Note: the PDK is modified. The flow below ran on IHP SG13G2 with a modified .lib file, in which the cells' delays, pin capacitances and power were randomly rescaled. The results are therefore not those of the original IHP SG13G2. The other PDK files (.lef, .gds, wire RC) are unchanged.

## src/rtl/pipe_adder_pkg.sv

```systemverilog
// Shared types and index helpers for the pipelined chunked adder.
package pipe_adder_pkg;

  // Per-stage control record: stage occupied flag and registered chunk carry.
  typedef struct packed {
    logic v;
    logic carry;
  } stage_ctl_t;

  // Chunk width for a W-bit adder split into N stages.
  function automatic int unsigned chunk_w(input int unsigned w, input int unsigned n);
    return w / n;
  endfunction

  // Lowest bit index of chunk k.
  function automatic int unsigned chunk_lo(input int unsigned k, input int unsigned c);
    return k * c;
  endfunction

  // Data width held by stage k: k+1 result chunks plus two operand chunks per pending chunk.
  function automatic int unsigned stage_ow(input int unsigned k, input int unsigned c,
                                           input int unsigned n);
    return c * (2 * n - k - 1);
  endfunction

  // Offset of stage k's data inside the flattened inter-stage bus.
  function automatic int unsigned stage_off(input int unsigned k, input int unsigned c,
                                            input int unsigned n);
    int unsigned off;
    off = 0;
    for (int unsigned j = 0; j < k; j++) begin
      off += stage_ow(j, c, n);
    end
    return off;
  endfunction

endpackage

```

## src/rtl/pipe_adder_stage.sv

```systemverilog
// One pipeline stage: adds chunk K of both operands plus incoming carry and
// shifts the remaining operand chunks forward. Data layout on input:
// {pairs N-1..K as {x_1 chunk, x_0 chunk}, result chunks K-1..0}.
module pipe_adder_stage
  import pipe_adder_pkg::*;
#(
  parameter int unsigned W = 32,
  parameter int unsigned N = 4,
  parameter int unsigned K = 0,
  localparam int unsigned C  = W / N,
  localparam int unsigned IW = C * (2 * N - K),
  localparam int unsigned OW = IW - C
) (
  input  logic          clk,
  input  logic          rst,
  input  logic          en_next,
  output logic          en_c,
  input  logic          v_in,
  input  logic          carry_in,
  input  logic [IW-1:0] d_in,
  output logic          v,
  output logic          carry,
  output logic [OW-1:0] d
);

  localparam int unsigned LO = chunk_lo(K, C);

  logic [C-1:0]  a0;
  logic [C-1:0]  a1;
  logic [C-1:0]  sum;
  logic          cy;
  logic [OW-1:0] nxt;
  stage_ctl_t    ctl;

  assign a0 = d_in[LO +: C];
  assign a1 = d_in[LO + C +: C];

  // Chunk add, C+1 bits wide, no sign extension.
  assign {cy, sum} = (C + 1)'(a1) + (C + 1)'(a0) + (C + 1)'(carry_in);

  // Replace the consumed operand pair with the new result chunk.
  if (K == 0 && K == N - 1) begin : g_only
    assign nxt = sum;
  end else if (K == 0) begin : g_first
    assign nxt = {d_in[IW-1:2*C], sum};
  end else if (K == N - 1) begin : g_last
    assign nxt = {sum, d_in[LO-1:0]};
  end else begin : g_mid
    assign nxt = {d_in[IW-1:LO+2*C], sum, d_in[LO-1:0]};
  end

  // Stage loads when empty or when its contents move on this cycle.
  assign en_c = !ctl.v || en_next;

  // Stage registers: load on enable, otherwise hold.
  always_ff @(posedge clk) begin
    if (rst) begin
      ctl <= '0;
      d   <= '0;
    end else if (en_c) begin
      ctl.v     <= v_in;
      ctl.carry <= cy;
      d         <= nxt;
    end
  end

  assign v     = ctl.v;
  assign carry = ctl.carry;

endmodule

```

## src/rtl/pipe_adder_sv.sv

```systemverilog
// Pipelined W-bit adder: N chunk stages with registered carries, valid/ready
// handshake on both sides, bubble collapsing, one add per clock.
module pipe_adder_sv
  import pipe_adder_pkg::*;
#(
  parameter int unsigned W = 32,
  parameter int unsigned N = 4
) (
  input  logic         clk,
  input  logic         rst,
  input  logic         in_valid,
  output logic         in_ready,
  input  logic         c_in,
  input  logic [W-1:0] x_0,
  input  logic [W-1:0] x_1,
  output logic         out_valid,
  input  logic         out_ready,
  output logic [W-1:0] y,
  output logic         c_out
);

  localparam int unsigned C  = chunk_w(W, N);
  localparam int unsigned TW = stage_off(N, C, N);

  if (N == 0 || (W % N) != 0) begin : g_bad_cfg
    $error("pipe_adder_sv: W must be a nonzero multiple of N");
  end

  logic [2*W-1:0] ops;
  logic [TW-1:0]  dbus;
  logic [N-1:0]   en;
  logic [N-1:0]   v;
  logic [N-1:0]   cy;

  // Interleave operands chunk-wise so each stage peels off the lowest pair.
  for (genvar j = 0; j < N; j++) begin : g_ops
    assign ops[2*j*C +: C]     = x_0[j*C +: C];
    assign ops[2*j*C + C +: C] = x_1[j*C +: C];
  end

  // Stage chain with the enable ripple running back from out_ready.
  for (genvar k = 0; k < N; k++) begin : g_stage
    localparam int unsigned IW  = C * (2 * N - k);
    localparam int unsigned OW  = IW - C;
    localparam int unsigned OFF = stage_off(k, C, N);

    logic          en_nx;
    logic          v_i;
    logic          c_i;
    logic [IW-1:0] d_i;

    if (k == 0) begin : g_src_in
      assign v_i = in_valid;
      assign c_i = c_in;
      assign d_i = ops;
    end else begin : g_src_prev
      assign v_i = v[k-1];
      assign c_i = cy[k-1];
      assign d_i = dbus[stage_off(k - 1, C, N) +: IW];
    end

    if (k == N - 1) begin : g_en_out
      assign en_nx = out_ready;
    end else begin : g_en_next
      assign en_nx = en[k+1];
    end

    pipe_adder_stage #(
      .W(W),
      .N(N),
      .K(k)
    ) u_stage (
      .clk      (clk),
      .rst      (rst),
      .en_next  (en_nx),
      .en_c     (en[k]),
      .v_in     (v_i),
      .carry_in (c_i),
      .d_in     (d_i),
      .v        (v[k]),
      .carry    (cy[k]),
      .d        (dbus[OFF +: OW])
    );
  end

  assign in_ready  = en[0];
  assign out_valid = v[N-1];
  assign c_out     = cy[N-1];
  assign y         = dbus[stage_off(N - 1, C, N) +: W];

endmodule

```

## config.mk

```make
export PLATFORM = ihp-sg13g2
export DESIGN_NAME = pipe_adder_sv
export DESIGN_NICKNAME = d
export VERILOG_FILES = /design/src/rtl/pipe_adder_pkg.sv /design/src/rtl/pipe_adder_stage.sv /design/src/rtl/pipe_adder_sv.sv
export SDC_FILE = /design/constraint.sdc
export NUM_CORES = 1
export LEC_CHECK = 0
export BUFFER_PORTS_ARGS = -buffer_cell sg13g2_buf_4
export CORE_MARGIN = 18
export CORE_UTILIZATION = 55
export CTS_BUF_LIST = sg13g2_buf_16
export DETAILED_ROUTE_END_ITERATION = 8
export GPL_ROUTABILITY_DRIVEN = 0
export LIB_FILES = /design/modified/sg13g2_stdcell_typ_1p20V_25C.lib
export PLACE_DENSITY_LB_ADDON = 0.3
export SKIP_LAST_GASP = 1
export SYNTH_ARGS = -nofsm -noshare
export SYNTH_HDL_FRONTEND = slang
export SYNTH_HIERARCHICAL = 1
export SYNTH_SLANG_ARGS = --single-unit
```

## constraint.sdc

```tcl
create_clock -name clk -period 3.58 [get_ports clk]
set_input_delay 0.179 -clock clk [delete_from_list [all_inputs] [get_ports clk]]
set_output_delay 0.179 -clock clk [all_outputs]
set_load 0.01 [all_outputs]
```

## ihp-sg13g2_excerpts/config.mk

```make
# Excerpt of ihp-sg13g2/config.mk
# A value set with ?= is a default, which the design's own settings replace.
export DONT_USE_CELLS += \
sg13g2_lgcp_1 \
sg13g2_sighold \
sg13g2_slgcp_1 \
sg13g2_dfrbp_2
export MIN_ROUTING_LAYER    ?= Metal2
export MAX_ROUTING_LAYER    ?= Metal5
```

## ihp-sg13g2_excerpts/tech.lef

```lef
# Excerpt of ihp-sg13g2/lef/sg13g2_tech.lef
LAYER Metal2
  TYPE ROUTING ;
  DIRECTION VERTICAL ;
  PITCH 0.48 ;
  WIDTH 0.20 ;
END Metal2
LAYER Metal3
  TYPE ROUTING ;
  DIRECTION HORIZONTAL ;
  PITCH 0.42 ;
  WIDTH 0.20 ;
END Metal3
LAYER Metal4
  TYPE ROUTING ;
  DIRECTION VERTICAL ;
  PITCH 0.48 ;
  WIDTH 0.20 ;
END Metal4
LAYER Metal5
  TYPE ROUTING ;
  DIRECTION HORIZONTAL ;
  PITCH 0.42 ;
  WIDTH 0.20 ;
END Metal5
# Excerpt of ihp-sg13g2/lef/sg13g2_stdcell.lef
SITE CoreSite
  CLASS CORE ;
  SIZE 0.48 BY 3.78 ;
END CoreSite
```

## ihp-sg13g2_excerpts/setRC.tcl

```tcl
# Excerpt of ihp-sg13g2/setRC.tcl
# kohm/um and pF/um, for estimates until the routed wires are extracted.
set_layer_rc -layer Metal2 -resistance 2.53519E-03 -capacitance 1.69121E-04
set_layer_rc -layer Metal3 -resistance 1.54329E-03 -capacitance 1.82832E-04
set_layer_rc -layer Metal4 -resistance 6.31424E-04 -capacitance 1.66454E-04
set_layer_rc -layer Metal5 -resistance 6.84051E-04 -capacitance 8.57431E-05
set_wire_rc -signal -resistance 2.07259E-03 -capacitance 1.73072E-04
set_wire_rc -clock -resistance 2.48603E-03 -capacitance 1.44812E-04
```

## ihp-sg13g2_excerpts/modified/cells.lib

```liberty
/* Modified .lib (not the original IHP SG13G2 values) */
/* An excerpt, not the whole library; the values are the modified ones that the flow read. It holds,
   for a selection of cell families, the type with the most instances after synthesis (run 1). Some
   cells of the worst setup path after layout (run 1) are included. Some of that path's arcs have
   their delay table, with only the index points near the path's slews and loads. Further tables are
   examples, with their first few index points only. Other cells, attributes and tables are omitted.
   */
/* /design/modified/sg13g2_stdcell_typ_1p20V_25C.lib (modified) */
library (sg13g2_stdcell_typ_1p20V_25C) {
  delay_model : table_lookup;
  capacitive_load_unit (1,pf);
  leakage_power_unit : "1pW";
  time_unit : "1ns";
  voltage_unit : "1V";
  input_threshold_pct_fall : 50;
  input_threshold_pct_rise : 50;
  nom_voltage : 1.2;
  output_threshold_pct_fall : 50;
  output_threshold_pct_rise : 50;
  slew_lower_threshold_pct_fall : 20;
  slew_lower_threshold_pct_rise : 20;
  slew_upper_threshold_pct_fall : 80;
  slew_upper_threshold_pct_rise : 80;
  power_lut_template (POWER_7x7ds1) {
    variable_1 : input_transition_time;
    variable_2 : total_output_net_capacitance;
  }
  lu_table_template (TIMING_DELAY_7x7ds1) {
    variable_1 : input_net_transition;
    variable_2 : total_output_net_capacitance;
  }
  power_lut_template (passive_POWER_7x1ds1) {
    variable_1 : input_transition_time;
  }
  cell (sg13g2_a21oi_1) {
    area : 9.072;
    cell_leakage_power : 66.3967;
    pin (Y) {
      direction : "output";
      function : "!((A1*A2)+B1)";
      timing () {
        related_pin : "A1";
        timing_sense : negative_unate;
        timing_type : combinational;
        cell_rise (TIMING_DELAY_7x7ds1) {
          index_1 ("0.0186, 0.0966");
          index_2 ("0.001, 0.0234, 0.039");
          values ( \
            "0.0455029, 0.173342, 0.260674", \
            "0.0704684, 0.204827, 0.29257" \
          );
        }
      }
      internal_power () {
        related_pin : "B1";
        rise_power (POWER_7x7ds1) {
          index_1 ("0.0186, 0.0966, 0.174");
          index_2 ("0.001, 0.0234, 0.039");
          values ( \
            "0.0014772, 0.00177194, 0.00174475", \
            "0.00143805, 0.00160801, 0.00163964", \
            "0.00153949, 0.00155758, 0.00159678" \
          );
        }
      }
    }
    pin (A1) {
      direction : "input";
      capacitance : 0.00271253;
      rise_capacitance : 0.00268733;
      fall_capacitance : 0.00273773;
    }
    pin (A2) {
      direction : "input";
      capacitance : 0.00274454;
      rise_capacitance : 0.00278624;
      fall_capacitance : 0.00270284;
    }
    pin (B1) {
      direction : "input";
      capacitance : 0.00259046;
      rise_capacitance : 0.00265392;
      fall_capacitance : 0.00252701;
    }
  }
  cell (sg13g2_and2_1) {
    area : 9.072;
    cell_leakage_power : 68.805;
    pin (X) {
      direction : "output";
      function : "(A*B)";
      timing () {
        related_pin : "A";
        timing_sense : positive_unate;
        timing_type : combinational;
        cell_rise (TIMING_DELAY_7x7ds1) {
          index_1 ("0.0186, 0.0966, 0.174");
          index_2 ("0.001, 0.0234, 0.039");
          values ( \
            "0.0649715, 0.13238, 0.175209", \
            "0.0965175, 0.16488, 0.207635", \
            "0.117219, 0.186391, 0.229367" \
          );
        }
      }
    }
    pin (A) {
      direction : "input";
      capacitance : 0.00221203;
      rise_capacitance : 0.0022136;
      fall_capacitance : 0.00221044;
    }
    pin (B) {
      direction : "input";
      capacitance : 0.00220642;
      rise_capacitance : 0.00225286;
      fall_capacitance : 0.00215998;
    }
  }
  cell (sg13g2_buf_1) {
    area : 7.2576;
    cell_leakage_power : 54.0553;
    pin (X) {
      direction : "output";
      function : "A";
      timing () {
        related_pin : "A";
        timing_sense : positive_unate;
        timing_type : combinational;
        cell_rise (TIMING_DELAY_7x7ds1) {
          index_1 ("0.0966, 0.174");
          index_2 ("0.0234, 0.039, 0.0648");
          values ( \
            "0.125352, 0.162015, 0.22234", \
            "0.143454, 0.180048, 0.240474" \
          );
        }
      }
    }
    pin (A) {
      direction : "input";
      capacitance : 0.00203705;
      rise_capacitance : 0.00206346;
      fall_capacitance : 0.00201065;
    }
  }
  cell (sg13g2_dfrbpq_1) {
    area : 48.9888;
    cell_leakage_power : 188.891;
    pin (Q) {
      direction : "output";
      function : "IQ";
      timing () {
        related_pin : "CLK";
        timing_sense : non_unate;
        timing_type : rising_edge;
        cell_rise (TIMING_DELAY_7x7ds1) {
          index_1 ("0.0186, 0.0966");
          index_2 ("0.001, 0.0234, 0.039");
          values ( \
            "0.182885, 0.259221, 0.3099", \
            "0.226843, 0.303851, 0.354667" \
          );
        }
      }
    }
    pin (CLK) {
      direction : "input";
      capacitance : 0.00288047;
      rise_capacitance : 0.00308812;
      fall_capacitance : 0.0026382;
      internal_power () {
        rise_power (passive_POWER_7x1ds1) {
          index_1 ("0.0186, 0.0966, 0.174");
          values ( \
            "0.00618621, 0.00596988, 0.00598466" \
          );
        }
      }
    }
    pin (D) {
      direction : "input";
      capacitance : 0.0014764;
      rise_capacitance : 0.00146591;
      fall_capacitance : 0.00148691;
    }
    pin (RESET_B) {
      direction : "input";
      capacitance : 0.00529013;
      rise_capacitance : 0.00530045;
      fall_capacitance : 0.00528152;
    }
    ff (IQ,IQN) {
      clear : "RESET_B'";
      clocked_on : "CLK";
      next_state : "D";
    }
  }
  cell (sg13g2_inv_1) {
    area : 5.4432;
    cell_leakage_power : 46.6224;
    pin (Y) {
      direction : "output";
      function : "!(A)";
      timing () {
        related_pin : "A";
        timing_sense : negative_unate;
        timing_type : combinational;
        cell_fall (TIMING_DELAY_7x7ds1) {
          index_1 ("0.0186, 0.0966, 0.174, 0.3294");
          index_2 ("0.001, 0.0234, 0.039");
          values ( \
            "0.0186908, 0.0678193, 0.100212", \
            "0.0373031, 0.110779, 0.146153", \
            "0.0473824, 0.142781, 0.184402", \
            "0.06013, 0.19067, 0.244361" \
          );
        }
      }
    }
    pin (A) {
      direction : "input";
      capacitance : 0.00266673;
      rise_capacitance : 0.00271486;
      fall_capacitance : 0.00261861;
    }
  }
  cell (sg13g2_mux2_1) {
    area : 18.144;
    cell_leakage_power : 157.657;
    pin (X) {
      direction : "output";
      function : "(!S*A0)+(S*A1)";
      timing () {
        related_pin : "A0";
        timing_sense : positive_unate;
        timing_type : combinational;
        cell_rise (TIMING_DELAY_7x7ds1) {
          index_1 ("0.0186, 0.0966");
          index_2 ("0.001, 0.0234");
          values ( \
            "0.0676534, 0.128128", \
            "0.0980647, 0.158824" \
          );
        }
      }
    }
    pin (A0) {
      direction : "input";
      capacitance : 0.00308641;
      rise_capacitance : 0.00313354;
      fall_capacitance : 0.00303927;
    }
    pin (A1) {
      direction : "input";
      capacitance : 0.00320192;
      rise_capacitance : 0.00324886;
      fall_capacitance : 0.00315498;
    }
    pin (S) {
      direction : "input";
      capacitance : 0.00560584;
      rise_capacitance : 0.00565721;
      fall_capacitance : 0.00555447;
    }
  }
  cell (sg13g2_nand2_1) {
    area : 7.2576;
    cell_leakage_power : 34.1232;
    pin (Y) {
      direction : "output";
      function : "!(A*B)";
      timing () {
        related_pin : "B";
        timing_sense : negative_unate;
        timing_type : combinational;
        cell_fall (TIMING_DELAY_7x7ds1) {
          index_1 ("0.0966, 0.174, 0.3294");
          index_2 ("0.001, 0.0234");
          values ( \
            "0.06447, 0.178265", \
            "0.0798889, 0.212068", \
            "0.0997197, 0.267393" \
          );
        }
      }
      internal_power () {
        related_pin : "B";
        rise_power (POWER_7x7ds1) {
          index_1 ("0.0186, 0.0966, 0.174");
          index_2 ("0.001, 0.0234, 0.039");
          values ( \
            "0.00109335, 0.00117604, 0.00116221", \
            "0.00100784, 0.00109974, 0.00110265", \
            "0.00107305, 0.00106518, 0.00108598" \
          );
        }
      }
    }
    pin (A) {
      direction : "input";
      capacitance : 0.00291479;
      rise_capacitance : 0.00295692;
      fall_capacitance : 0.00287266;
    }
    pin (B) {
      direction : "input";
      capacitance : 0.0030079;
      rise_capacitance : 0.00312699;
      fall_capacitance : 0.0028888;
    }
  }
  cell (sg13g2_nor2_1) {
    area : 7.2576;
    cell_leakage_power : 33.1694;
    pin (Y) {
      direction : "output";
      function : "!(A+B)";
    }
    pin (A) {
      direction : "input";
      capacitance : 0.00258458;
      rise_capacitance : 0.00256035;
      fall_capacitance : 0.0026088;
    }
    pin (B) {
      direction : "input";
      capacitance : 0.0024812;
      rise_capacitance : 0.00254385;
      fall_capacitance : 0.00241854;
    }
  }
  cell (sg13g2_nor2b_1) {
    area : 9.072;
    pin (Y) {
      direction : "output";
      function : "!(A+!B_N)";
      timing () {
        related_pin : "A";
        timing_sense : negative_unate;
        timing_type : combinational;
        cell_rise (TIMING_DELAY_7x7ds1) {
          index_1 ("0.0186, 0.0966, 0.174, 0.3294");
          index_2 ("0.001, 0.0234, 0.039");
          values ( \
            "0.0307301, 0.146237, 0.224683", \
            "0.0506811, 0.176923, 0.255469", \
            "0.0614362, 0.206018, 0.285803", \
            "0.0761056, 0.256641, 0.34455" \
          );
        }
      }
      timing () {
        related_pin : "B_N";
        timing_sense : positive_unate;
        timing_type : combinational;
        cell_rise (TIMING_DELAY_7x7ds1) {
          index_1 ("0.0186, 0.0966, 0.174");
          index_2 ("0.001, 0.0234");
          values ( \
            "0.0625448, 0.176783", \
            "0.0917232, 0.206177", \
            "0.11048, 0.225092" \
          );
        }
      }
    }
    pin (A) {
      direction : "input";
      capacitance : 0.00248496;
      rise_capacitance : 0.00254777;
      fall_capacitance : 0.00242214;
    }
    pin (B_N) {
      direction : "input";
      capacitance : 0.00192604;
      rise_capacitance : 0.00195171;
      fall_capacitance : 0.00190038;
    }
  }
  cell (sg13g2_o21ai_1) {
    area : 9.072;
    cell_leakage_power : 70.9184;
    pin (Y) {
      direction : "output";
      function : "!((A1+A2)*B1)";
      timing () {
        related_pin : "A1";
        timing_sense : negative_unate;
        timing_type : combinational;
        cell_rise (TIMING_DELAY_7x7ds1) {
          index_1 ("0.0186, 0.0966, 0.174");
          index_2 ("0.001, 0.0234, 0.039");
          values ( \
            "0.0668415, 0.223627, 0.330984", \
            "0.0953483, 0.256032, 0.363672", \
            "0.113884, 0.283765, 0.391799" \
          );
        }
      }
    }
    pin (A1) {
      direction : "input";
      capacitance : 0.00313554;
      rise_capacitance : 0.00322169;
      fall_capacitance : 0.0030494;
    }
    pin (A2) {
      direction : "input";
      capacitance : 0.00310676;
      rise_capacitance : 0.00328061;
      fall_capacitance : 0.0029329;
    }
    pin (B1) {
      direction : "input";
      capacitance : 0.00298496;
      rise_capacitance : 0.00306865;
      fall_capacitance : 0.00290127;
    }
  }
  cell (sg13g2_or3_2) {
    area : 14.5152;
    cell_leakage_power : 69.8578;
    pin (X) {
      direction : "output";
      function : "(A+B+C)";
      timing () {
        related_pin : "A";
        timing_sense : positive_unate;
        timing_type : combinational;
        cell_rise (TIMING_DELAY_7x7ds1) {
          index_1 ("0.0186, 0.0966, 0.174");
          index_2 ("0.001, 0.0468");
          values ( \
            "0.0781921, 0.155532", \
            "0.124157, 0.202239", \
            "0.157089, 0.237301" \
          );
        }
      }
    }
    pin (A) {
      direction : "input";
      capacitance : 0.00292183;
      rise_capacitance : 0.0029312;
      fall_capacitance : 0.00291245;
    }
    pin (B) {
      direction : "input";
      capacitance : 0.00284934;
      rise_capacitance : 0.00288865;
      fall_capacitance : 0.00281003;
    }
    pin (C) {
      direction : "input";
      capacitance : 0.00270828;
      rise_capacitance : 0.00281935;
      fall_capacitance : 0.00259721;
    }
  }
  cell (sg13g2_tiehi) {
    area : 7.2576;
    cell_leakage_power : 32.517;
    pin (L_HI) {
      direction : "output";
      function : "1";
    }
  }
  cell (sg13g2_xnor2_1) {
    area : 14.5152;
    cell_leakage_power : 151.918;
    pin (Y) {
      direction : "output";
      function : "!(A^B)";
      timing () {
        related_pin : "A";
        timing_sense : non_unate;
        timing_type : combinational;
        cell_rise (TIMING_DELAY_7x7ds1) {
          index_1 ("0.0186, 0.0966");
          index_2 ("0.001, 0.0234");
          values ( \
            "0.0815942, 0.279622", \
            "0.122907, 0.327875" \
          );
        }
      }
    }
    pin (A) {
      direction : "input";
      capacitance : 0.00427256;
      rise_capacitance : 0.00429778;
      fall_capacitance : 0.00424734;
    }
    pin (B) {
      direction : "input";
      capacitance : 0.00386712;
      rise_capacitance : 0.0038833;
      fall_capacitance : 0.00385093;
    }
  }
}
```

(results with the modified .lib)
# Word-level counts from Yosys, hierarchy flattened

Index checks and enable logic that the tools add are counted.

Flip-flop bits (word level): 184
Output and inout bits: 35

Add/subtract/negate cells: 8
Reductions and logical operators: 8

Operators by type and width:

| kind                                   | number |
|---|---|
| 8-bit by 8-bit adder with 9-bit output | 4 |
| 9-bit by 1-bit adder with 9-bit output | 4 |
| 1-bit zero test                        | 4 |
| 1-bit logical OR                       | 4 |

# Longest topological paths before layout

Gate-level depths: netlist (run 1).

Depth after elaboration: 5
Mapped depth: 17
Depth with buffers taken out: 11

# Modules after synthesis

Netlist (run 1), hierarchy kept.

Modules (own cells, without submodules):

| module                                | instances | cells each | area each (um2) | sequential area each (um2) |
|---|---|---|---|---|
| pipe_adder_stage (g_stage[0].u_stage) | 1         | 309        | 4958.7          | 2841.4 |
| pipe_adder_stage (g_stage[1].u_stage) | 1         | 275        | 4363.6          | 2449.4 |
| pipe_adder_stage (g_stage[2].u_stage) | 1         | 240        | 3761.2          | 2057.5 |
| pipe_adder_stage (g_stage[3].u_stage) | 1         | 213        | 3267.7          | 1665.6 |

# Worst setup path after synthesis (run 1)

OpenSTA, ideal clock, no wires.

Path type: register -> register
Start: register g_stage[3].u_stage/v (netlist name)
End: register g_stage[0].u_stage.d[19]
Arrival time: 1.716 ns
Data required time: 3.434 ns
Slack: 1.718 ns
Cell stages (with the launch flop): 18
Period minus slack after synthesis: 1.862 ns
Cell sequence: dfrbpq_1 > nor2b_1 > buf_1 > inv_1 > buf_1 > nor2b_1 > buf_1 > inv_1 > buf_1 > nor2b_1 > buf_1 > inv_1 > buf_1 > nor2b_1 > buf_1 > buf_1 > nand2_1 > a21oi_1

Longest elaborated chain between the ends: 5

Ends and longest elaborated chain:

| item                   | RTL line               | text |
|---|---|---|
| 1-bit zero test        | pipe_adder_stage.sv:53 | `assign en_c = !ctl.v \|\| en_next;` |
| 1-bit logical OR       | pipe_adder_stage.sv:53 |  |
| via g_stage[2].en_nx   | pipe_adder_sv.sv:47    | `logic en_nx;` |
| 1-bit logical OR       | pipe_adder_stage.sv:53 |  |
| via g_stage[1].en_nx   | pipe_adder_sv.sv:47    |  |
| 1-bit logical OR       | pipe_adder_stage.sv:53 |  |
| via g_stage[0].en_nx   | pipe_adder_sv.sv:47    |  |
| 1-bit logical OR       | pipe_adder_stage.sv:53 |  |
| end signal: assignment | pipe_adder_stage.sv:63 | `d <= nxt;` |
| end: declaration       | pipe_adder_stage.sv:23 | `output logic [OW-1:0] d` |

The timed path passes the listed nets, and every way through them passes these cells.
A chain may end at the register's enable or synchronous reset.

# Final worst setup path (run 1)

Start: register g_stage[3].u_stage/v (netlist name)
End: register g_stage[0].u_stage.d[38]

Longest elaborated chain between the ends: 5

Ends and longest elaborated chain:

| item                 | RTL line |
|---|---|
| 1-bit zero test      | pipe_adder_stage.sv:53 |
| 1-bit logical OR     | pipe_adder_stage.sv:53 |
| via g_stage[2].en_nx | pipe_adder_sv.sv:47 |
| 1-bit logical OR     | pipe_adder_stage.sv:53 |
| via g_stage[1].en_nx | pipe_adder_sv.sv:47 |
| 1-bit logical OR     | pipe_adder_stage.sv:53 |
| via g_stage[0].en_nx | pipe_adder_sv.sv:47 |
| 1-bit logical OR     | pipe_adder_stage.sv:53 |

The timed path passes the listed nets, and every way through them passes these cells.

# The excerpt's cells in the synthesized netlist (run 1)

Cells by type:

| library cell                  | number | area (um2) |
|---|---|---|
| nand2_1                       | 328    | 2380.5 |
| a21oi_1                       | 186    | 1687.4 |
| dfrbpq_1                      | 184    | 9013.9 |
| buf_1                         | 64     | 464.5 |
| o21ai_1                       | 56     | 508.0 |
| nor2_1                        | 47     | 341.1 |
| xnor2_1                       | 35     | 508.0 |
| inv_1                         | 19     | 103.4 |
| and2_1                        | 11     | 99.8 |
| nor2b_1                       | 9      | 81.6 |
| mux2_1                        | 7      | 127.0 |
| or3_2                         | 4      | 58.1 |
| tiehi                         | 4      | 29.0 |
| types not in the excerpt (14) | 83     | 948.6 |
| total                         | 1037   | 16351.1 |

# Slew, load and delay along the final worst setup path (run 1)

Extracted parasitics: loads include the wires, and delays are computed at the effective capacitance, not at the whole load.

Path type: register -> register
Launch clock arrival: 0.2246 ns

Arc by arc:

| library cell | pins     | edge in and out | wire delay to the input (ns) | slew at the input (ns) | fanout | output load (pF) | arc delay (ns) | arrival at the output (ns) |
|---|---|---|---|---|---|---|---|---|
| dfrbpq_1     | CLK -> Q | rise -> rise    | 0.0000                       | 0.0170                 | 2      | 0.0062           | 0.1998         | 0.4244 |
| nor2b_1      | B_N -> Y | rise -> rise    | 0.0000                       | 0.0420                 | 2      | 0.0080           | 0.1072         | 0.5317 |
| inv_1        | A -> Y   | rise -> fall    | 0.0001                       | 0.0711                 | 6      | 0.0212           | 0.0902         | 0.6220 |
| nor2b_1      | A -> Y   | fall -> rise    | 0.0002                       | 0.0776                 | 8      | 0.0329           | 0.2172         | 0.8394 |
| inv_1        | A -> Y   | rise -> fall    | 0.0005                       | 0.2452                 | 3      | 0.0097           | 0.0964         | 0.9363 |
| nor2b_1      | A -> Y   | fall -> rise    | 0.0001                       | 0.0703                 | 3      | 0.0114           | 0.1010         | 1.0373 |
| inv_1        | A -> Y   | rise -> fall    | 0.0001                       | 0.1001                 | 8      | 0.0295           | 0.1260         | 1.1635 |
| nor2b_1      | A -> Y   | fall -> rise    | 0.0004                       | 0.0989                 | 5      | 0.0206           | 0.1615         | 1.3254 |
| buf_1        | A -> X   | rise -> rise    | 0.0003                       | 0.1647                 | 7      | 0.0279           | 0.1517         | 1.4775 |
| buf_1        | A -> X   | rise -> rise    | 0.0001                       | 0.1010                 | 8      | 0.0365           | 0.1569         | 1.6345 |
| buf_1        | A -> X   | rise -> rise    | 0.0007                       | 0.1297                 | 8      | 0.0336           | 0.1569         | 1.7922 |
| buf_1        | A -> X   | rise -> rise    | 0.0003                       | 0.1200                 | 8      | 0.0373           | 0.1631         | 1.9557 |
| nand2_1      | B -> Y   | rise -> fall    | 0.0005                       | 0.1325                 | 1      | 0.0066           | 0.1023         | 2.0585 |
| a21oi_1      | A1 -> Y  | fall -> rise    | 0.0001                       | 0.0645                 | 1      | 0.0022           | 0.0671         | 2.1257 |

Arrival time: 2.1257 ns
Data required time: 3.6611 ns
Slack: 1.5354 ns

(results with the modified .lib)
==> run summary, run 1 <==
Pre-CTS setup slack: 1.583 ns
Dpl cells: 1343
Sw Share: 23.40%
Post-synthesis sequential area ratio: 55.13%
Fin. Hold Viols: 0
DRT antenna net count: 0
Worst IR drop on VDD: 0.002678 V
Hold Path End: g_stage[0].u_stage/d[44]
WL/cell: 21.00 µm
Capture point of the worst reg-to-reg path: g_stage[0].u_stage/d[38]
Post-synthesis mux area share: 0.7768%
GR Util Metal2: 22.48%
Final Max Tran Viols: 0
Die Y: 208.4 µm
Failing checks: max-fanout violations
Ys Warns: 7
H-tree depth: 5
Final WL: 29390 µm
Worst setup margin: 1.535 ns
Share of layout cells above drive strength 1: 11.86%
Fill cell count: 1257
Finished Layout Cells: 1400
Cell count after synthesis: 1037
Clock power frac: 51.5%
First-pass GRT wire length: 48290 µm
R2R Path Start: g_stage[3].u_stage/v
Number of vias per cell: 5.456
Unrepaired setup endpoints after global routing: false
Count of different cell masters after synthesis: 27
DR iter-0 viols: 307
Hold_sp: x_0[28]
Max-fanout violation count: 1
Final setup violation count: 0
Hold Path Class: input port to flop
Worst hold path depth: 3
Clock Pin Slew Worst Setup and Hold Paths: 0.02 ns
Clock Latency Late Sink: 0.23 ns
Initial antenna violation count: 0
Diodes inserted: 0
Via count: 7638
Die ar.: 0.04344 mm²
Clock Skew: 0.004649 ns
CTS Hold Bufs: 0
GRT Metal4 Usage: 0.03066%
P_sw: 910.3 µW
Worst Path Required: 3.66 ns
FMAX: 489.1 MHz
Largest net degree at the start of global routing: 17
Max-cap violations: 0
Post-CTS Setup Bufs: 0
Post-Synthesis Mean Instance Area: 15.77 µm²
CTS tree: done
Buffer levels on the longest clock path: 3
Total negative slack: 0 ns
Rows: 45
FF+latch count, synth: 184
Crit path kind: flop to flop
Die X: 208.4 µm
DRT Pass-1 Iters: 6
Initial Util: 55.94%
Compound-Gate Fraction of Synth Area: 14.57%
Total track usage: 9.323%
Critical path capture point type: flop
Simple logic cell fraction of the synthesized area: 21.08%
Leak: 0.3304 µW
Cts bufs inserted: 49
Final min period: 2.045 ns
Most Crowded Layer GR: Metal2
Internal: 2980 µW
DP Wirelength: 22210 µm
Number of clock sinks: 184
Gr ovfl total: 0
Crit Path Max Fanout: 8
Synthesized area: 0.01635 mm²
R2r worst-path depth: 13
Main combinational cell family by area after synthesis: simple AND/OR/NAND/NOR gates
Comb power frac: 5.5%
Post_cts resized: 0
Area growth, synth to finish: 32.01%
Total power draw: 3891 µW
IO buf count: 103
Sequential power share: 43.0%
Final period util: 57.11%
Xor/xnor share of the synthesized area: 4.794%
Outcome: finished with violations
Startpoint Class: flop
Slew headroom: 90.22%
WP data arrival: 2.13 ns
Vias in the first global route: 7955
Core footprint: 0.02923 mm²
Worst hold margin: 0.1230 ns
Tap Count: 0
Pwr Density: 180.2 mW/mm²
Worst reg-to-reg setup slack: 1.54 ns
Slew @ Worst Pin: 0.2452 ns
Root buffer cell: buf_16
Num ports: 104
NumNets Final: 1463
Metal3 usage: 15.48%
Drt drc: 0
## synth_stat cells, drive strengths merged
library cell  count  area, µm²
xnor2            35      508.0
nand2b            2      18.14
xor2             19      275.8
inv              19      103.4
or2               4      41.73
a21o              1      12.70
nor2             47      341.1
and3              3      38.10
o21ai            56      508.0
dfrbpq          184       9014
nand3b            3      38.10
nand3            15      136.1
nor2b             9      81.65
nor3             20      181.4
tiehi             4      29.03
nand2           329       2391
or3               4      58.06
a22oi             8      86.79
buf              64      464.5
and2             11      99.79
mux2              7      127.0
a21oi           191       1760
a221oi            1      14.52
nor4              1      21.77
## flip-flops by register name, indices dropped and copies added (netlist names)
register               cells
g_stage.u_stage/carry      4
g_stage.u_stage/v          4
g_stage.u_stage/d        176
## logic make-up after synthesis
| group | Yosys count |
|---|---|
| AND/OR/NAND/NOR | 448 |
| AO/OA/AOI/OAI | 257 |
| XOR/XNOR | 54 |
| buffers and inverters | 83 |
| multiplexers | 7 |
| other | 4 |
| flip-flops | 184 |
## routing by layer
metal | up-vias | wire (µm)
Metal1 | 4112 | -
Metal2 | 3415 | 15190
Metal3 | 111 | 13770
Metal4 | 0 | 434
Metal5 | - | 0
## critical path, cell delays in order (launching register included)
cell,delay [ns]
dfrbpq_1,0.20
nor2b_1,0.11
inv_1,0.09
nor2b_1,0.22
inv_1,0.10
nor2b_1,0.10
inv_1,0.13
nor2b_1,0.16
buf_1,0.15
buf_1,0.16
buf_1,0.16
buf_1,0.16
nand2_1,0.10
a21oi_1,0.07
## final cells by class
class                   instances  area [µm²]  share of cell area (%)
tie cells                     184        1335                   6.186
repair buffers                190        2126                   9.851
clock inverters                 8       43.55                  0.2017
inverters                      19       103.4                  0.4791
clock buffers                  49        2223                   10.30
multi-input cells             766        6740                   31.23
flip-flops and latches        184        9014                   41.76
## how the worst max path moves through the flow
stage	cells past startpoint	endpoint	slack, ns	start
floorplan	17	g_stage[0].u_stage/d[19]	1.72	g_stage[3].u_stage/v
global placement	13	g_stage[0].u_stage/d[43]	1.66	g_stage[3].u_stage/v
detailed placement	13	g_stage[0].u_stage/d[38]	1.58	g_stage[3].u_stage/v
CTS	13	g_stage[0].u_stage/d[40]	1.52	g_stage[3].u_stage/v
global route	13	g_stage[0].u_stage/d[40]	1.30	g_stage[3].u_stage/v
finish	13	g_stage[0].u_stage/d[38]	1.54	g_stage[3].u_stage/v
## per-stage QoR
stage	instance area [µm²]	utilization, %
floorplan	17660	-
finish	21590	73.85
detailed placement	19320	66.10
global route	21590	73.85
CTS	21590	73.85
global placement	19320	66.10
## cells in the final DEF, fill, tap and decap left out, types with 8 or more instances in the layout
cell / netlist / routed
a21oi_1: 186 / 186
a22oi_1: 8 / 8
and2_1: 11 / 11
buf_1: 64 / 87
buf_16: 0 / 49
buf_4: 0 / 103
dfrbpq_1: 184 / 184
inv_1: 19 / 27
nand2_1: 328 / 328
nand3_1: 15 / 15
nor2_1: 47 / 47
nor2b_1: 9 / 9
nor3_1: 20 / 20
o21ai_1: 56 / 56
tiehi: 4 / 184
xnor2_1: 35 / 35
xor2_1: 19 / 19
## power by group through the flow
stage | Combinational [µW] | Sequential, µW | Clock (µW)
finish | 212 | 1670 | 2000
floorplan | 125 | 1670 | 0
CTS | 208 | 1670 | 2020
detailed placement | 206 | 1680 | 0
global route | 245 | 1680 | 2100
global placement | 199 | 1680 | 0
Power figures use the tool's default switching activity.
==> inputs of run 2 (changes only) <==
ABC_AREA = 1   (was unset)
clock period = 2.08 ns   (was 3.58 ns; I/O delays follow)
(results with the modified .lib)
==> run summary, run 2 <==
Fin. Hold Viols: 0 (unchanged)
Post-Synthesis Mean Instance Area: 15.84 µm² (+0.45%)
DR iter-0 viols: 241 (-21%)
Vias in the first global route: 7428 (-6.6%)
Share of layout cells above drive strength 1: 15.98% (+4.1 points)
Cts bufs inserted: 49 (unchanged)
Clock Latency Late Sink: 0.23 ns (about the same)
Post-CTS Setup Bufs: 0 (unchanged)
Synthesized area: 0.01585 mm² (-3.0%)
Worst IR drop on VDD: 0.004087 V (+53%)
Top cell type by total area after synthesis: dfrbpq_1
Most flops, register: g_stage.u_stage/d
Crit path max-delay cell type: dfrbpq_1
Worst setup margin: 0.2613 ns (-1.274 ns)
WL/cell: 19.83 µm (-5.6%)
Ys flop type: dfrbpq_1
Crit path kind: flop to flop
Failing checks: max-fanout violations
NumNets Final: 1427 (-2.5%)
P_sw: 1500 µW (+65%)
Diodes inserted: 0 (unchanged)
Top cells by count, synth: nor2_1 (348), dfrbpq_1 (184), nor3_1 (180)
Die X: 205.8 µm (-1.3%)
Synth area leaders: dfrbpq_1 (57%), nor2_1 (16%), nor3_1 (10%), nor2b_2 (3.5%), buf_1 (2.7%)
Outcome: finished with violations
Clock Pin Slew Worst Setup and Hold Paths: 0.02 ns (about the same)
Rows: 44 (-2.2%)
Sw Share: 22.62% (-0.77 points)
Slew headroom: 92.81% (+2.6 points)
IO buf count: 103 (unchanged)
H-tree depth: 5 (unchanged)
Num ports: 104 (unchanged)
Max-cap violations: 0 (unchanged)
First-pass GRT wire length: 44740 µm (-7.4%)
Dpl cells: 1307 (-2.7%)
Die ar.: 0.04235 mm² (-2.5%)
Final setup violation count: 0 (unchanged)
Final Max Tran Viols: 0 (unchanged)
Area growth, synth to finish: 33.05%
Unrepaired setup endpoints after global routing: false
Post-synthesis sequential area ratio: 56.86% (+1.7 points)
WP buf/inv: 7 (unchanged)
Startpoint Class: flop
Slew @ Worst Pin: 0.1803 ns (-0.06485 ns)
Via count: 6965 (-8.8%)
Total track usage: 8.936% (-0.39 points)
Drt drc: 0 (unchanged)
Clock Skew: 0.01036 ns (+0.005710 ns)
Initial antenna violation count: 0 (unchanged)
CTS Hold Bufs: 0 (unchanged)
Number of vias per cell: 5.106 (-6.4%)
Core footprint: 0.02818 mm² (-3.6%)
Pwr Density: 314.3 mW/mm² (+74%)
Critical-path cell list: nor2b_1, inv_1, nor2b_1, inv_1, nor2b_2, inv_1, nor2b_1, buf_1, buf_1, buf_1, buf_1, nor3_1, a21oi_1, nor2_1
Buffer levels on the longest clock path: 3 (unchanged)
Root buffer cell: buf_16
Max-fanout violation count: 1 (unchanged)
Die Y: 205.8 µm (-1.3%)
Top-count cell post-synth: nor2_1
Largest net degree at the start of global routing: 17 (unchanged)
Largest delay contributor family on the critical path: buffers and inverters
Synth top area share: 56.86% (+1.7 points)
CTS tree: done
Biggest regs: g_stage.u_stage/d: 176 flops, g_stage.u_stage/carry: 4 flops, g_stage.u_stage/v: 4 flops
Finished Layout Cells: 1364 (-2.6%)
Sequential power share: 43.2% (+0.2 points)
Count of different cell masters after synthesis: 16 (-41%)
Max incr delay on CP: 0.21 ns (about the same)
Number of clock sinks: 184 (unchanged)
FMAX: 549.9 MHz (+12%)
Pre-CTS setup slack: 0.1611 ns (-1.422 ns)
Hold Path Class: input port to flop
Post_cts resized: 0 (unchanged)
Total negative slack: 0 ns (unchanged)
Crit Path Max Fanout: 8 (unchanged)
Internal: 5130 µW (+72%)
DRT antenna net count: 0 (unchanged)
Cell count after synthesis: 1001 (-3.5%)
Clock power frac: 51.6% (about the same)
Final WL: 27050 µm (-8.0%)
Most frequent cell on the critical path: buf_1
Comb power frac: 5.2% (-0.3 points)
FF+latch count, synth: 184 (unchanged)
DP Wirelength: 20360 µm (-8.3%)
Leak: 0.3032 µW (-8.2%)
DRT Pass-1 Iters: 4 (-2)
Ys Warns: 7 (unchanged)
Commonest non-fill, non-tap cell in the layout: nor2_1
Final min period: 1.819 ns (-0.2259 ns)
WP data arrival: 1.91 ns (-0.22 ns)
Worst Path Required: 2.17 ns (-1.49 ns)
Max FFs per register: 176 (unchanged)
Gr ovfl total: 0 (unchanged)
Final period util: 87.44% (+30 points)
Most frequent cells in the layout: nor2_1 (348), dfrbpq_1 (184), tiehi (184)
Initial Util: 56.26% (+0.32 points)
Critical path capture point type: flop
Tap Count: 0 (unchanged)
-- run 2: final timing paths --
path                                                from                  endpoint  slack [ns]  depth (start not counted)
worst max-delay path                g_stage[3].u_stage/v   g_stage[0].u_stage/d[3]        0.26                         14
worst min-delay path                            in_valid      g_stage[0].u_stage/v        0.04                          3
worst max register to register      g_stage[3].u_stage/v   g_stage[0].u_stage/d[3]        0.26                         14
worst min register to register  g_stage[3].u_stage/d[14]  g_stage[3].u_stage/d[14]        0.32                          2
-- run 2: worst reg2reg max path, stage by stage, from the launching register on --
cell and delay (ns):
dfrbpq_1 0.21, nor2b_1 0.19, inv_1 0.12, nor2b_1 0.08
inv_1 0.09, nor2b_2 0.11, inv_1 0.12, nor2b_1 0.11
buf_1 0.14, buf_1 0.12, buf_1 0.11, buf_1 0.11
nor3_1 0.06, a21oi_1 0.08, nor2_1 0.03
-- run 2: layer usage --
| metal | global-route usage, % | routed length [µm] | up-vias |
|---|---|---|---|
| Metal4 | 0 | 298 | 0 |
| Metal1 | - | - | 3894 |
| Metal5 | 0 | 0 | - |
| Metal2 | 21.61 | 14290 | 3016 |
| Metal3 | 14.83 | 12460 | 55 |
-- run 2: cell families after synthesis --
kind of cell | Yosys count | share of synthesized area, %
xor+xnor | 24 | 2.197
compound gates | 48 | 2.884
other cells | 4 | 0.1831
buf+inv | 97 | 4.017
flops | 184 | 56.86
simple gates | 644 | 33.86
-- run 2: layout make-up --
| cell class | instances | area, µm² |
|---|---|---|
| inverter | 37 | 201.4 |
| sequential | 184 | 9014 |
| fill | 1214 | 7087 |
| clock buffer | 49 | 2223 |
| clock inverter | 8 | 43.55 |
| multi-input combinational | 716 | 6178 |
| timing repair buffer | 186 | 2099 |
| tie | 184 | 1335 |
-- run 2: power by group through the flow --
stage	sequential, µW	combinational, µW	clock [µW]
final	2870	346	3420
after global routing	2880	401	3610
after CTS	2870	341	3450
after detailed placement	2880	335	0
after global placement	2880	326	0
after floorplan	2860	207	0
-- run 2: per-stage QoR --
step / instance area [µm²] / util, % / hold slack (ns) / power, µW
CTS: 21090 / 74.84 / 0.02657 / 6662
floorplan: 17160 / - / 0.2096 / 3065
finish: 21090 / 74.85 / 0.03926 / 6630
detailed placement: 18820 / 66.80 / 0.2663 / 3216
global placement: 18820 / 66.80 / 0.2668 / 3202
global route: 21090 / 74.85 / 0.01131 / 6891
